This run uses the IHP SG13G2 PDK with a modified .lib file. The gates' delay, capacitance and power values were changed, so the results differ from those of the original IHP SG13G2. The other PDK files (.lef, .gds, wire RC) are unchanged.

<file path="config.mk">
export PLATFORM = ihp-sg13g2
export DESIGN_NAME = delay_line
export DESIGN_NICKNAME = d
export VERILOG_FILES = /design/src/rtl/delay_line.sv
export SDC_FILE = /design/constraint.sdc
export NUM_CORES = 1
export LEC_CHECK = 0
export ABC_CLOCK_PERIOD_IN_PS = 900
export BUFFER_PORTS_ARGS = -buffer_cell sg13g2_buf_2
export CAP_MARGIN = 0
export CORE_AREA = 22 22 85 88
export DETAILED_ROUTE_END_ITERATION = 10
export DIE_AREA = 0 0 107 110
export LIB_FILES = /design/modified/sg13g2_stdcell_typ_1p20V_25C.lib
export SYNTH_ARGS = -nofsm -noshare
export SYNTH_HDL_FRONTEND = slang
export SYNTH_SLANG_ARGS = --single-unit
</file>
<file path="constraint.sdc">
create_clock -name clk -period 0.9 [get_ports clk]
set_clock_uncertainty 0.1 [all_clocks]
set_input_delay 0.135 -clock clk [delete_from_list [all_inputs] [get_ports clk]]
set_output_delay 0.135 -clock clk [all_outputs]
set_load 0.005 [all_outputs]
</file>
<file path="src/rtl/delay_line.sv">
// delay_line: WIDTH-bit, DEPTH-stage enabled shift register with fill
// tracking and edge detection between the two youngest stages.
module delay_line #(
    parameter int unsigned WIDTH = 1,
    parameter int unsigned DEPTH = 2
) (
    input  logic                         clk,
    input  logic                         rst,
    input  logic                         en,
    input  logic                         flush,
    input  logic [WIDTH-1:0]             a,
    output logic [WIDTH-1:0]             z1,
    output logic [WIDTH-1:0]             z2,
    output logic                         valid,
    output logic [$clog2(DEPTH+1)-1:0]   fill,
    output logic [WIDTH-1:0]             rise,
    output logic [WIDTH-1:0]             fall
);

    localparam int unsigned FILL_W = $clog2(DEPTH + 1);

    logic [WIDTH-1:0]  stage_q [DEPTH];
    logic [WIDTH-1:0]  stage_d [DEPTH];
    logic [FILL_W-1:0] fill_q;
    logic [FILL_W-1:0] fill_d;
    logic              edge_ok;

    // Next-state: flush clears everything, otherwise shift and count on en.
    always_comb begin
        for (int k = 0; k < int'(DEPTH); k++) begin
            stage_d[k] = stage_q[k];
        end
        fill_d = fill_q;
        if (flush) begin
            for (int k = 0; k < int'(DEPTH); k++) begin
                stage_d[k] = '0;
            end
            fill_d = '0;
        end else if (en) begin
            stage_d[0] = a;
            for (int k = 1; k < int'(DEPTH); k++) begin
                stage_d[k] = stage_q[k-1];
            end
            if (fill_q != FILL_W'(DEPTH)) begin
                fill_d = fill_q + FILL_W'(1);
            end
        end
    end

    // State registers with synchronous reset taking priority over flush.
    always_ff @(posedge clk) begin
        if (rst) begin
            for (int k = 0; k < int'(DEPTH); k++) begin
                stage_q[k] <= '0;
            end
            fill_q <= '0;
        end else begin
            for (int k = 0; k < int'(DEPTH); k++) begin
                stage_q[k] <= stage_d[k];
            end
            fill_q <= fill_d;
        end
    end

    // Edges are only meaningful once both compared stages hold real samples.
    always_comb begin
        edge_ok = (fill_q >= FILL_W'(2));
        rise    = stage_q[0] & ~stage_q[1] & {WIDTH{edge_ok}};
        fall    = ~stage_q[0] & stage_q[1] & {WIDTH{edge_ok}};
    end

    assign z1    = stage_q[0];
    assign z2    = stage_q[DEPTH-1];
    assign fill  = fill_q;
    assign valid = (fill_q == FILL_W'(DEPTH));

endmodule

</file>
<file path="ihp-sg13g2_excerpts/config.mk">
# Some lines of ihp-sg13g2/config.mk
# A value set with ?= is a default, which the design's own settings replace.
export DONT_USE_CELLS += \
sg13g2_lgcp_1 \
sg13g2_sighold \
sg13g2_slgcp_1 \
sg13g2_dfrbp_2
export CORE_MARGIN ?= 17.5
export PLACE_DENSITY ?= 0.65
export MIN_ROUTING_LAYER    ?= Metal2
export MAX_ROUTING_LAYER    ?= Metal5
</file>
<file path="ihp-sg13g2_excerpts/tech.lef">
# Some lines of ihp-sg13g2/lef/sg13g2_tech.lef
LAYER Metal1
  TYPE ROUTING ;
  DIRECTION HORIZONTAL ;
  PITCH 0.42 ;
  WIDTH 0.16 ;
END Metal1
LAYER Metal2
  TYPE ROUTING ;
  DIRECTION VERTICAL ;
  PITCH 0.48 ;
  WIDTH 0.20 ;
END Metal2
LAYER Metal3
  TYPE ROUTING ;
  DIRECTION HORIZONTAL ;
  PITCH 0.42 ;
  WIDTH 0.20 ;
END Metal3
LAYER Metal4
  TYPE ROUTING ;
  DIRECTION VERTICAL ;
  PITCH 0.48 ;
  WIDTH 0.20 ;
END Metal4
LAYER Metal5
  TYPE ROUTING ;
  DIRECTION HORIZONTAL ;
  PITCH 0.42 ;
  WIDTH 0.20 ;
END Metal5
# Some lines of ihp-sg13g2/lef/sg13g2_stdcell.lef
SITE CoreSite
  CLASS CORE ;
  SIZE 0.48 BY 3.78 ;
END CoreSite
</file>
<file path="ihp-sg13g2_excerpts/setRC.tcl">
# Some lines of ihp-sg13g2/setRC.tcl
# Resistance in kohm and capacitance in pF, per um of wire. Final timing uses extracted values instead.
set_layer_rc -layer Metal2 -resistance 2.53519E-03 -capacitance 1.69121E-04
set_layer_rc -layer Metal3 -resistance 1.54329E-03 -capacitance 1.82832E-04
set_layer_rc -layer Metal4 -resistance 6.31424E-04 -capacitance 1.66454E-04
set_layer_rc -layer Metal5 -resistance 6.84051E-04 -capacitance 8.57431E-05
set_wire_rc -signal -resistance 2.07259E-03 -capacitance 1.73072E-04
set_wire_rc -clock -resistance 2.48603E-03 -capacitance 1.44812E-04
</file>
<file path="ihp-sg13g2_excerpts/modified/cells.lib">
/* modified .lib (not the original values) */
/* Excerpt of the modified library that the flow read. It holds, for a selection of cell families,
   the type with the most instances after synthesis. It also covers part of the worst setup path
   after synthesis. Delay tables are given for some arcs of that path, cut to the rows and columns
   near its slews and loads. Where several tables fit an arc's edges, the slowest sets its delay;
   tables that set no delay on this path are left out. Further tables are examples, with their first
   few index points only. Other cells, attributes and tables are omitted. */
/* /design/modified/sg13g2_stdcell_typ_1p20V_25C.lib (modified) */
library (sg13g2_stdcell_typ_1p20V_25C) {
  delay_model : table_lookup;
  capacitive_load_unit (1,pf);
  leakage_power_unit : "1pW";
  time_unit : "1ns";
  voltage_unit : "1V";
  input_threshold_pct_fall : 50;
  input_threshold_pct_rise : 50;
  nom_voltage : 1.2;
  output_threshold_pct_fall : 50;
  output_threshold_pct_rise : 50;
  slew_lower_threshold_pct_fall : 20;
  slew_lower_threshold_pct_rise : 20;
  slew_upper_threshold_pct_fall : 80;
  slew_upper_threshold_pct_rise : 80;
  power_lut_template (POWER_7x7ds1) {
    variable_1 : input_transition_time;
    variable_2 : total_output_net_capacitance;
  }
  lu_table_template (TIMING_DELAY_7x7ds1) {
    variable_1 : input_net_transition;
    variable_2 : total_output_net_capacitance;
  }
  power_lut_template (passive_POWER_7x1ds1) {
    variable_1 : input_transition_time;
  }
  cell (sg13g2_a21oi_1) {
    area : 9.072;
    cell_leakage_power : 97.3055;
    pin (Y) {
      direction : "output";
      function : "!((A1*A2)+B1)";
      internal_power () {
        related_pin : "B1";
        rise_power (POWER_7x7ds1) {
          index_1 ("0.0186, 0.0966");
          index_2 ("0.001, 0.0234");
          values ( \
            "0.00218273, 0.00261823", \
            "0.00212488, 0.00237601" \
          );
        }
      }
    }
    pin (A1) {
      direction : "input";
      capacitance : 0.00367698;
    }
    pin (A2) {
      direction : "input";
      capacitance : 0.00372038;
    }
    pin (B1) {
      direction : "input";
      capacitance : 0.00351151;
    }
  }
  cell (sg13g2_a21oi_2) {
    area : 14.5152;
    pin (Y) {
      direction : "output";
      function : "!((A1*A2)+B1)";
      timing () {
        related_pin : "B1";
        timing_sense : negative_unate;
        timing_type : combinational;
        when : "(A1 * !A2)";
        cell_fall (TIMING_DELAY_7x7ds1) {
          index_1 ("0.0186, 0.0966");
          index_2 ("0.001, 0.0468");
          values ( \
            "0.0280568, 0.103474", \
            "0.0552474, 0.167983" \
          );
        }
      }
    }
    pin (A1) {
      direction : "input";
      capacitance : 0.00709191;
    }
    pin (A2) {
      direction : "input";
      capacitance : 0.00741794;
    }
    pin (B1) {
      direction : "input";
      capacitance : 0.00688093;
    }
  }
  cell (sg13g2_dfrbpq_1) {
    area : 48.9888;
    cell_leakage_power : 265.468;
    pin (Q) {
      direction : "output";
      function : "IQ";
      timing () {
        related_pin : "CLK";
        timing_sense : non_unate;
        timing_type : rising_edge;
        cell_rise (TIMING_DELAY_7x7ds1) {
          index_1 ("0.0186, 0.0966");
          index_2 ("0.001, 0.0234");
          values ( \
            "0.15006, 0.212694", \
            "0.186128, 0.249314" \
          );
        }
      }
    }
    pin (CLK) {
      direction : "input";
      capacitance : 0.00340671;
      internal_power () {
        rise_power (passive_POWER_7x1ds1) {
          index_1 ("0.0186, 0.0966, 0.174");
          values ( \
            "0.0132562, 0.0127926, 0.0128243" \
          );
        }
      }
    }
    pin (D) {
      direction : "input";
      capacitance : 0.00174613;
    }
    pin (RESET_B) {
      direction : "input";
      capacitance : 0.00625659;
    }
    ff (IQ,IQN) {
      clear : "RESET_B'";
      clocked_on : "CLK";
      next_state : "D";
    }
  }
  cell (sg13g2_nand2_1) {
    area : 7.2576;
    cell_leakage_power : 79.6207;
    pin (Y) {
      direction : "output";
      function : "!(A*B)";
      timing () {
        related_pin : "A";
        timing_sense : negative_unate;
        timing_type : combinational;
        cell_rise (TIMING_DELAY_7x7ds1) {
          index_1 ("0.0186, 0.0966, 0.174");
          index_2 ("0.001, 0.0234, 0.039");
          values ( \
            "0.0306693, 0.117261, 0.17563", \
            "0.0590026, 0.174843, 0.235293", \
            "0.0731421, 0.220466, 0.288136" \
          );
        }
      }
    }
    pin (A) {
      direction : "input";
      capacitance : 0.00265506;
    }
    pin (B) {
      direction : "input";
      capacitance : 0.00273987;
    }
  }
  cell (sg13g2_nor2b_2) {
    area : 12.7008;
    pin (Y) {
      direction : "output";
      function : "!(A+!B_N)";
      timing () {
        related_pin : "B_N";
        timing_sense : positive_unate;
        timing_type : combinational;
        cell_rise (TIMING_DELAY_7x7ds1) {
          index_1 ("0.0186, 0.0966");
          index_2 ("0.001, 0.0468");
          values ( \
            "0.0950543, 0.258918", \
            "0.141067, 0.305074" \
          );
        }
      }
    }
    pin (A) {
      direction : "input";
      capacitance : 0.00533135;
    }
    pin (B_N) {
      direction : "input";
      capacitance : 0.00251964;
    }
  }
  cell (sg13g2_nor3_2) {
    area : 16.3296;
    cell_leakage_power : 96.5692;
    pin (Y) {
      direction : "output";
      function : "!(A+B+C)";
      timing () {
        related_pin : "C";
        timing_sense : negative_unate;
        timing_type : combinational;
        cell_rise (TIMING_DELAY_7x7ds1) {
          index_1 ("0.0186, 0.0966");
          index_2 ("0.001, 0.0468, 0.078");
          values ( \
            "0.0560205, 0.306766, 0.472818", \
            "0.0841282, 0.342235, 0.509155" \
          );
        }
      }
      internal_power () {
        related_pin : "C";
        rise_power (POWER_7x7ds1) {
          index_1 ("0.0186, 0.0966");
          index_2 ("0.001, 0.0468");
          values ( \
            "0.00602331, 0.00682998", \
            "0.00583919, 0.00636275" \
          );
        }
      }
    }
    pin (A) {
      direction : "input";
      capacitance : 0.00541411;
    }
    pin (B) {
      direction : "input";
      capacitance : 0.00540669;
    }
    pin (C) {
      direction : "input";
      capacitance : 0.00523754;
    }
  }
  cell (sg13g2_tiehi) {
    area : 7.2576;
    cell_leakage_power : 49.9368;
    pin (L_HI) {
      direction : "output";
      function : "1";
    }
  }
  cell (sg13g2_xor2_1) {
    area : 14.5152;
    cell_leakage_power : 179.272;
    pin (X) {
      direction : "output";
      function : "(A^B)";
      timing () {
        related_pin : "A";
        timing_sense : non_unate;
        timing_type : combinational;
        cell_rise (TIMING_DELAY_7x7ds1) {
          index_1 ("0.0186, 0.0966, 0.174");
          index_2 ("0.001, 0.0234");
          values ( \
            "0.0575517, 0.186854", \
            "0.0855928, 0.219292", \
            "0.102753, 0.246597" \
          );
        }
      }
    }
    pin (A) {
      direction : "input";
      capacitance : 0.00517074;
    }
    pin (B) {
      direction : "input";
      capacitance : 0.00462205;
    }
  }
}
</file>
The following results are with the modified .lib, not the original.
# After elaboration in Yosys (flattened, before gate mapping)

Memories as Yosys holds them, arrays and structs flattened.
Cells that the tools add are included.

Output and inout bits: 7
Memories: 1
Input port bits: 5
Flip-flop bits (word level): 2
RAM bits: 2

Memory list:

| memory  | words | bits a word | rd ports | clocked after Yosys merged registers in | write ports | RTL line | text |
|---|---|---|---|---|---|---|---|
| stage_q | 2     | 1           | 2        | 0                                       | 2           | 22       | `logic [WIDTH-1:0] stage_q [DEPTH];` |

Muxes and demuxes: 7
Bitwise logic cells: 8
Equal/unequal tests: 2
Reductions and logical operators: 2
Add/sub/neg operators: 1
Magnitude comparators: 1

Operators with widths:

| operator            | number |
|---|---|
| $mux 1              | 5 |
| $and 1x1->1         | 4 |
| $mux 2              | 2 |
| $add 2x1->2 const B | 1 |
| $eq 2x2->1 const B  | 1 |
| $ge 2x2->1 const B  | 1 |
| $ne 2x2->1 const B  | 1 |
| $not 1->1           | 2 |
| $or 1x1->1          | 2 |
| $reduce_and 2->1    | 1 |
| $reduce_or 2->1     | 1 |

# Depth between registers and ports, before layout

Depth in word-level cells: 3
Depth in mapped cells: 3
Depth with buffers taken out: 3

# Worst setup path after synthesis

Ideal clock, no wire load.

Kind: register to register
Start: register fill_q[0] (netlist: fill[0])
End: register fill_q[0] (netlist: fill[0])
Cell stages (with the launch flop): 4
Data required time: 0.675 ns
Path slack: 0.193 ns
Arrival: 0.482 ns
Period minus slack after synthesis: 0.707 ns
Cells stage by stage: dfrbpq_1 nor2b_2 a21oi_2 nor3_2

Cells in the longest elaborated chain, start to end: 2
Elaborated cells on any way between the ends: 3
Those cells by class: add/sub (1); eq/ne (1); reduce/logical (1)

Ends and longest elaborated chain:

| item                       | RTL line | text |
|---|---|---|
| start: declaration         | 24       | `logic [FILL_W-1:0] fill_q;` |
| start signal: assignment   | 61       | `fill_q <= fill_d;` |
| $ne 2x2->1                 | 44       | `if (fill_q != FILL_W'(DEPTH)) begin` |
| $reduce_and 2->1 (no line) | --       |  |

Several ways; a longest one is shown, not always the timed one.
A chain may end at the register's enable or synchronous reset.

# Use of the excerpt's cells after synthesis

Instances and area:

| cell                         | number | total area (um^2) |
|---|---|---|
| dfrbpq_1                     | 4      | 196.0 |
| nor3_2                       | 4      | 65.3 |
| a21oi_1                      | 2      | 18.1 |
| nand2_1                      | 2      | 14.5 |
| a21oi_2                      | 1      | 14.5 |
| xor2_1                       | 1      | 14.5 |
| nor2b_2                      | 1      | 12.7 |
| tiehi                        | 1      | 7.3 |
| types not in the excerpt (4) | 7      | 63.5 |
| total                        | 23     | 406.4 |

# Slew, load and delay along the worst setup path after synthesis

Ideal clock, no wire load.

Kind: register to register
Clock arrival at the launching flip-flop: 0.0000 ns

Arcs:

| cell     | timing arc | edge in and out | slew at the input (ns) | fanout | output load (pF) | cell delay (ns) |
|---|---|---|---|---|---|---|
| dfrbpq_1 | CLK to Q   | rise to rise    | 0.0000                 | 5      | 0.0213           | 0.1980 |
| nor2b_2  | B_N to Y   | rise to rise    | 0.0911                 | 1      | 0.0070           | 0.1595 |
| a21oi_2  | B1 to Y    | rise to fall    | 0.0592                 | 1      | 0.0051           | 0.0507 |
| nor3_2   | C to Y     | fall to rise    | 0.0560                 | 1      | 0.0017           | 0.0736 |

Arrival: 0.4817 ns
Data required time: 0.6748 ns
Path slack: 0.1930 ns

The following results are with the modified .lib, not the original.
==> results by group <==
Outcome
  • Status: finished, final reports clean

Synth
  • Largest family of logic cells by synthesized area: simple AND/OR/NAND/NOR gates
  • Post-synthesis compound-gate area fraction: under 10%
  • Sequential area share after synthesis: approximately 48%
  • Synthesized area per cell: around 18 µm²
  • Proportion of synthesized area in mux cells: 0%
  • Synthesis-stage register bit count: 4
  • Yosys warning count: 1
  • Post-synthesis xor/xnor area fraction: 3.571%
  • Mapped Area: 406.4 µm²
  • Count of different cell masters after synthesis: 12
  • Post-synth top area share: 48.21%
  • Area leader, netlist: dfrbpq_1
  • Top post-synthesis cells by area: dfrbpq_1 (48%), nor3_2 (16%), nor2b_1 (6.7%)
  • Synthesized instance count: 23
  • Simple-gate portion of the synthesized area: between 30% and 40%

Power and ir drop
  • Design Power: about 0.46 mW
  • VDD IR-drop max: 0.0003786 V
  • Leak: between 150 and 200 nW
  • Pwr dens: around 790 nW/µm²

Min path
  • Hold Crit Depth: 2
  • Min-delay worst type: primary input to flop
  • Worst Min Path Start: flush
  • Hold Path End: fill[0]

Routing
  • DRT Pass-1 Iters: 2
  • Routed wl Metal3: 445 µm
  • Metal2 WL: slightly below 500 µm
  • Antenna-violating nets left: 0
  • Final WL: approximately 900 µm
  • Vias per inst: about 4.4
  • 1st-iter DRT viols: 8
  • WL Metal4: 0 µm
  • DR WL/cell: 22.59 µm
  • Post-route DRC: 0
  • Via count: 179

Die
  • Die X: ~110 µm
  • Die area: roughly 12,000 µm²
  • N_taps: 0
  • Site row count: 17
  • DIE HEIGHT: 110 µm
  • Initial core utilization: 10.06%
  • Core footprint: 4041 µm²
  • Num ports: 12

Clocking
  • Clock slew at reported path FFs: about 0.040 ns
  • TritonCTS buffer count: 3
  • Clock sink count: 4
  • CTS root buf: buf_2
  • # H-tree levels: 1
  • Post-CTS Hold Buffers: 0
  • Clock Path Buffers: 2
  • CTS tree: built
  • Clock Latency Late Sink: around 0.17 ns

STA
  • Slew Viols, Final: 0
  • Max Fclk: about 1200 MHz
  • Relative slew slack: a little over nine tenths
  • Fin crit share: 94.65%
  • Final hold violation count: 0
  • Count of final setup violators: 0
  • Max-fanout violation count: 0
  • Tightest Pin Transition: between 0.1 and 0.15 ns
  • RSZ-0062 raised after global routing: yes
  • Final Critical Period: around 0.85 ns
  • Final Hold Slack: 0.06304 ns
  • Worst Setup Slack, final: between 0.04 and 0.05 ns

Global route
  • Initial antenna violation count: 0
  • Number of global-route vias before repair: 204
  • GRT Total Usage: approximately 1.3%
  • Largest net degree at the start of global routing: 8
  • First-pass GRT wire length: around 1400 µm
  • Congestion Overflow GR: 0

Critical path
  • Reg2Reg Depth: 4
  • Slowest Stage Delay on Critical Path: 0.20 ns
  • Reg2Reg Setup Slack: about 0.08 ns
  • Worst Setup SP: stage_q[0][1]
  • Delay-heaviest family, CP: flip-flops
  • Critical path depth in cells: 3
  • Setup CP Type: flop to output pin
  • Crit-path cells: nand2_2 -> nor2_1 -> buf_2
  • CP Launch Type: flop
  • Worst r2r dst: fill[0]
  • CP arrival: 0.62 ns
  • CP Buf/Inv Count: 1
  • Data required, critical path: 0.66 ns
  • Worst r2r src: fill[1]
  • Worst Path Max Fanout: 4
  • Slowest CP cell: dfrbpq_2
  • CP Capture Type: output pin

Final layout
  • Most frequent cells in the layout: buf_2 (14), nor3_2 (4), tiehi (4), nand2_2 (3), dfrbpq_2 (3)
  • Fin area: 582.4 µm²
  • Share of cells above drive strength 1: between 70% and 80%
  • Nets: 48
  • Area Overhead vs Synth: 43.30%
  • Commonest non-fill, non-tap cell in the layout: buf_2
  • Ant diodes: 0
  • Finished Layout Cells: 41

Placement
  • Post-DP HPWL: a little under 800 µm
  • Placed insts: 37
  • DP Area: roughly 530 µm²
  • Place WS: 0.1267 ns
  • GP Congestion: a little under 0.5
  • PortBufs: 11

Flow run
  • Max-cap violations: 0
[per-layer routing]
| layer | share of wire [%] | track usage [%] | vias up |
|---|---|---|---|
| Metal2 | 52 | 3.350 | 68 |
| Metal5 | 0 | 0 | - |
| Metal1 | - | - | 111 |
| Metal4 | 0 | 0 | 0 |
| Metal3 | 48 | 1.847 | 0 |
[stage by stage]
step	utilization [%]	setup TNS, ns
detailed placement	13.07	0
CTS	14.01	0
floorplan	-	0
global placement	13.07	0
finish	14.41	0
global route	14.41	-0.01284
[worst max path at each step]
stage	end	slack (ns)
floorplan	fill[0]	0.19
global placement	fill[1]	0.15
detailed placement	fill[1]	0.13
CTS	rise	0.009
global route	rise	-0.009
finish	fall	0.05
[logic make-up after synthesis]
group	count (synthesis)
other	1
AND/OR/NAND/NOR	14
AO/OA/AOI/OAI	3
flip-flops	4
XOR/XNOR	1
[worst register-to-register path, delay by kind of cell (launching register included)]
family	cells	stage delay, ns
AO/OA/AOI/OAI	1	0.11
flip-flops	1	0.20
buffers and inverters	1	0.11
AND/OR/NAND/NOR	2	0.18
[registers in the layout (all words and copies together), names as in the netlist]
register,count
stage_q,2
fill,2
[synth_stat cells]
| cell type | count |
|---|---|
| nor3_2 | 4 |
| nand2_1 | 2 |
| nand2_2 | 1 |
| nor2_2 | 1 |
| nor2b_1 | 3 |
| xor2_1 | 1 |
| tiehi | 1 |
| dfrbpq_1 | 4 |
| a21oi_1 | 2 |
| nor2b_2 | 1 |
| a21oi_2 | 1 |
| nor2_1 | 2 |
[power by group]
part | switching [mW] | internal (mW)
sequential | 0.00364 | 0.296
clock | 0.0435 | 0.0823
combinational | 0.0165 | 0.0157
[final cells by class]
| type | instances | area [µm²] |
|---|---|---|
| repair buffers | 12 | 107.1 |
| flip-flops and latches | 4 | 201.4 |
| fillers | 316 | 3458 |
| tie cells | 4 | 29.03 |
| clock buffers | 3 | 27.22 |
| multi-input cells | 18 | 217.7 |
[repair_timing]
action                     4_1_cts  5_1_grt
pin swaps                        0        1
hold endpoints to repair         0        0
setup buffers                    1        0
resized for setup                2        5
setup endpoints to repair        3        2
gates cloned                     0        0
Note: power is estimated with default switching activity, not from simulation.
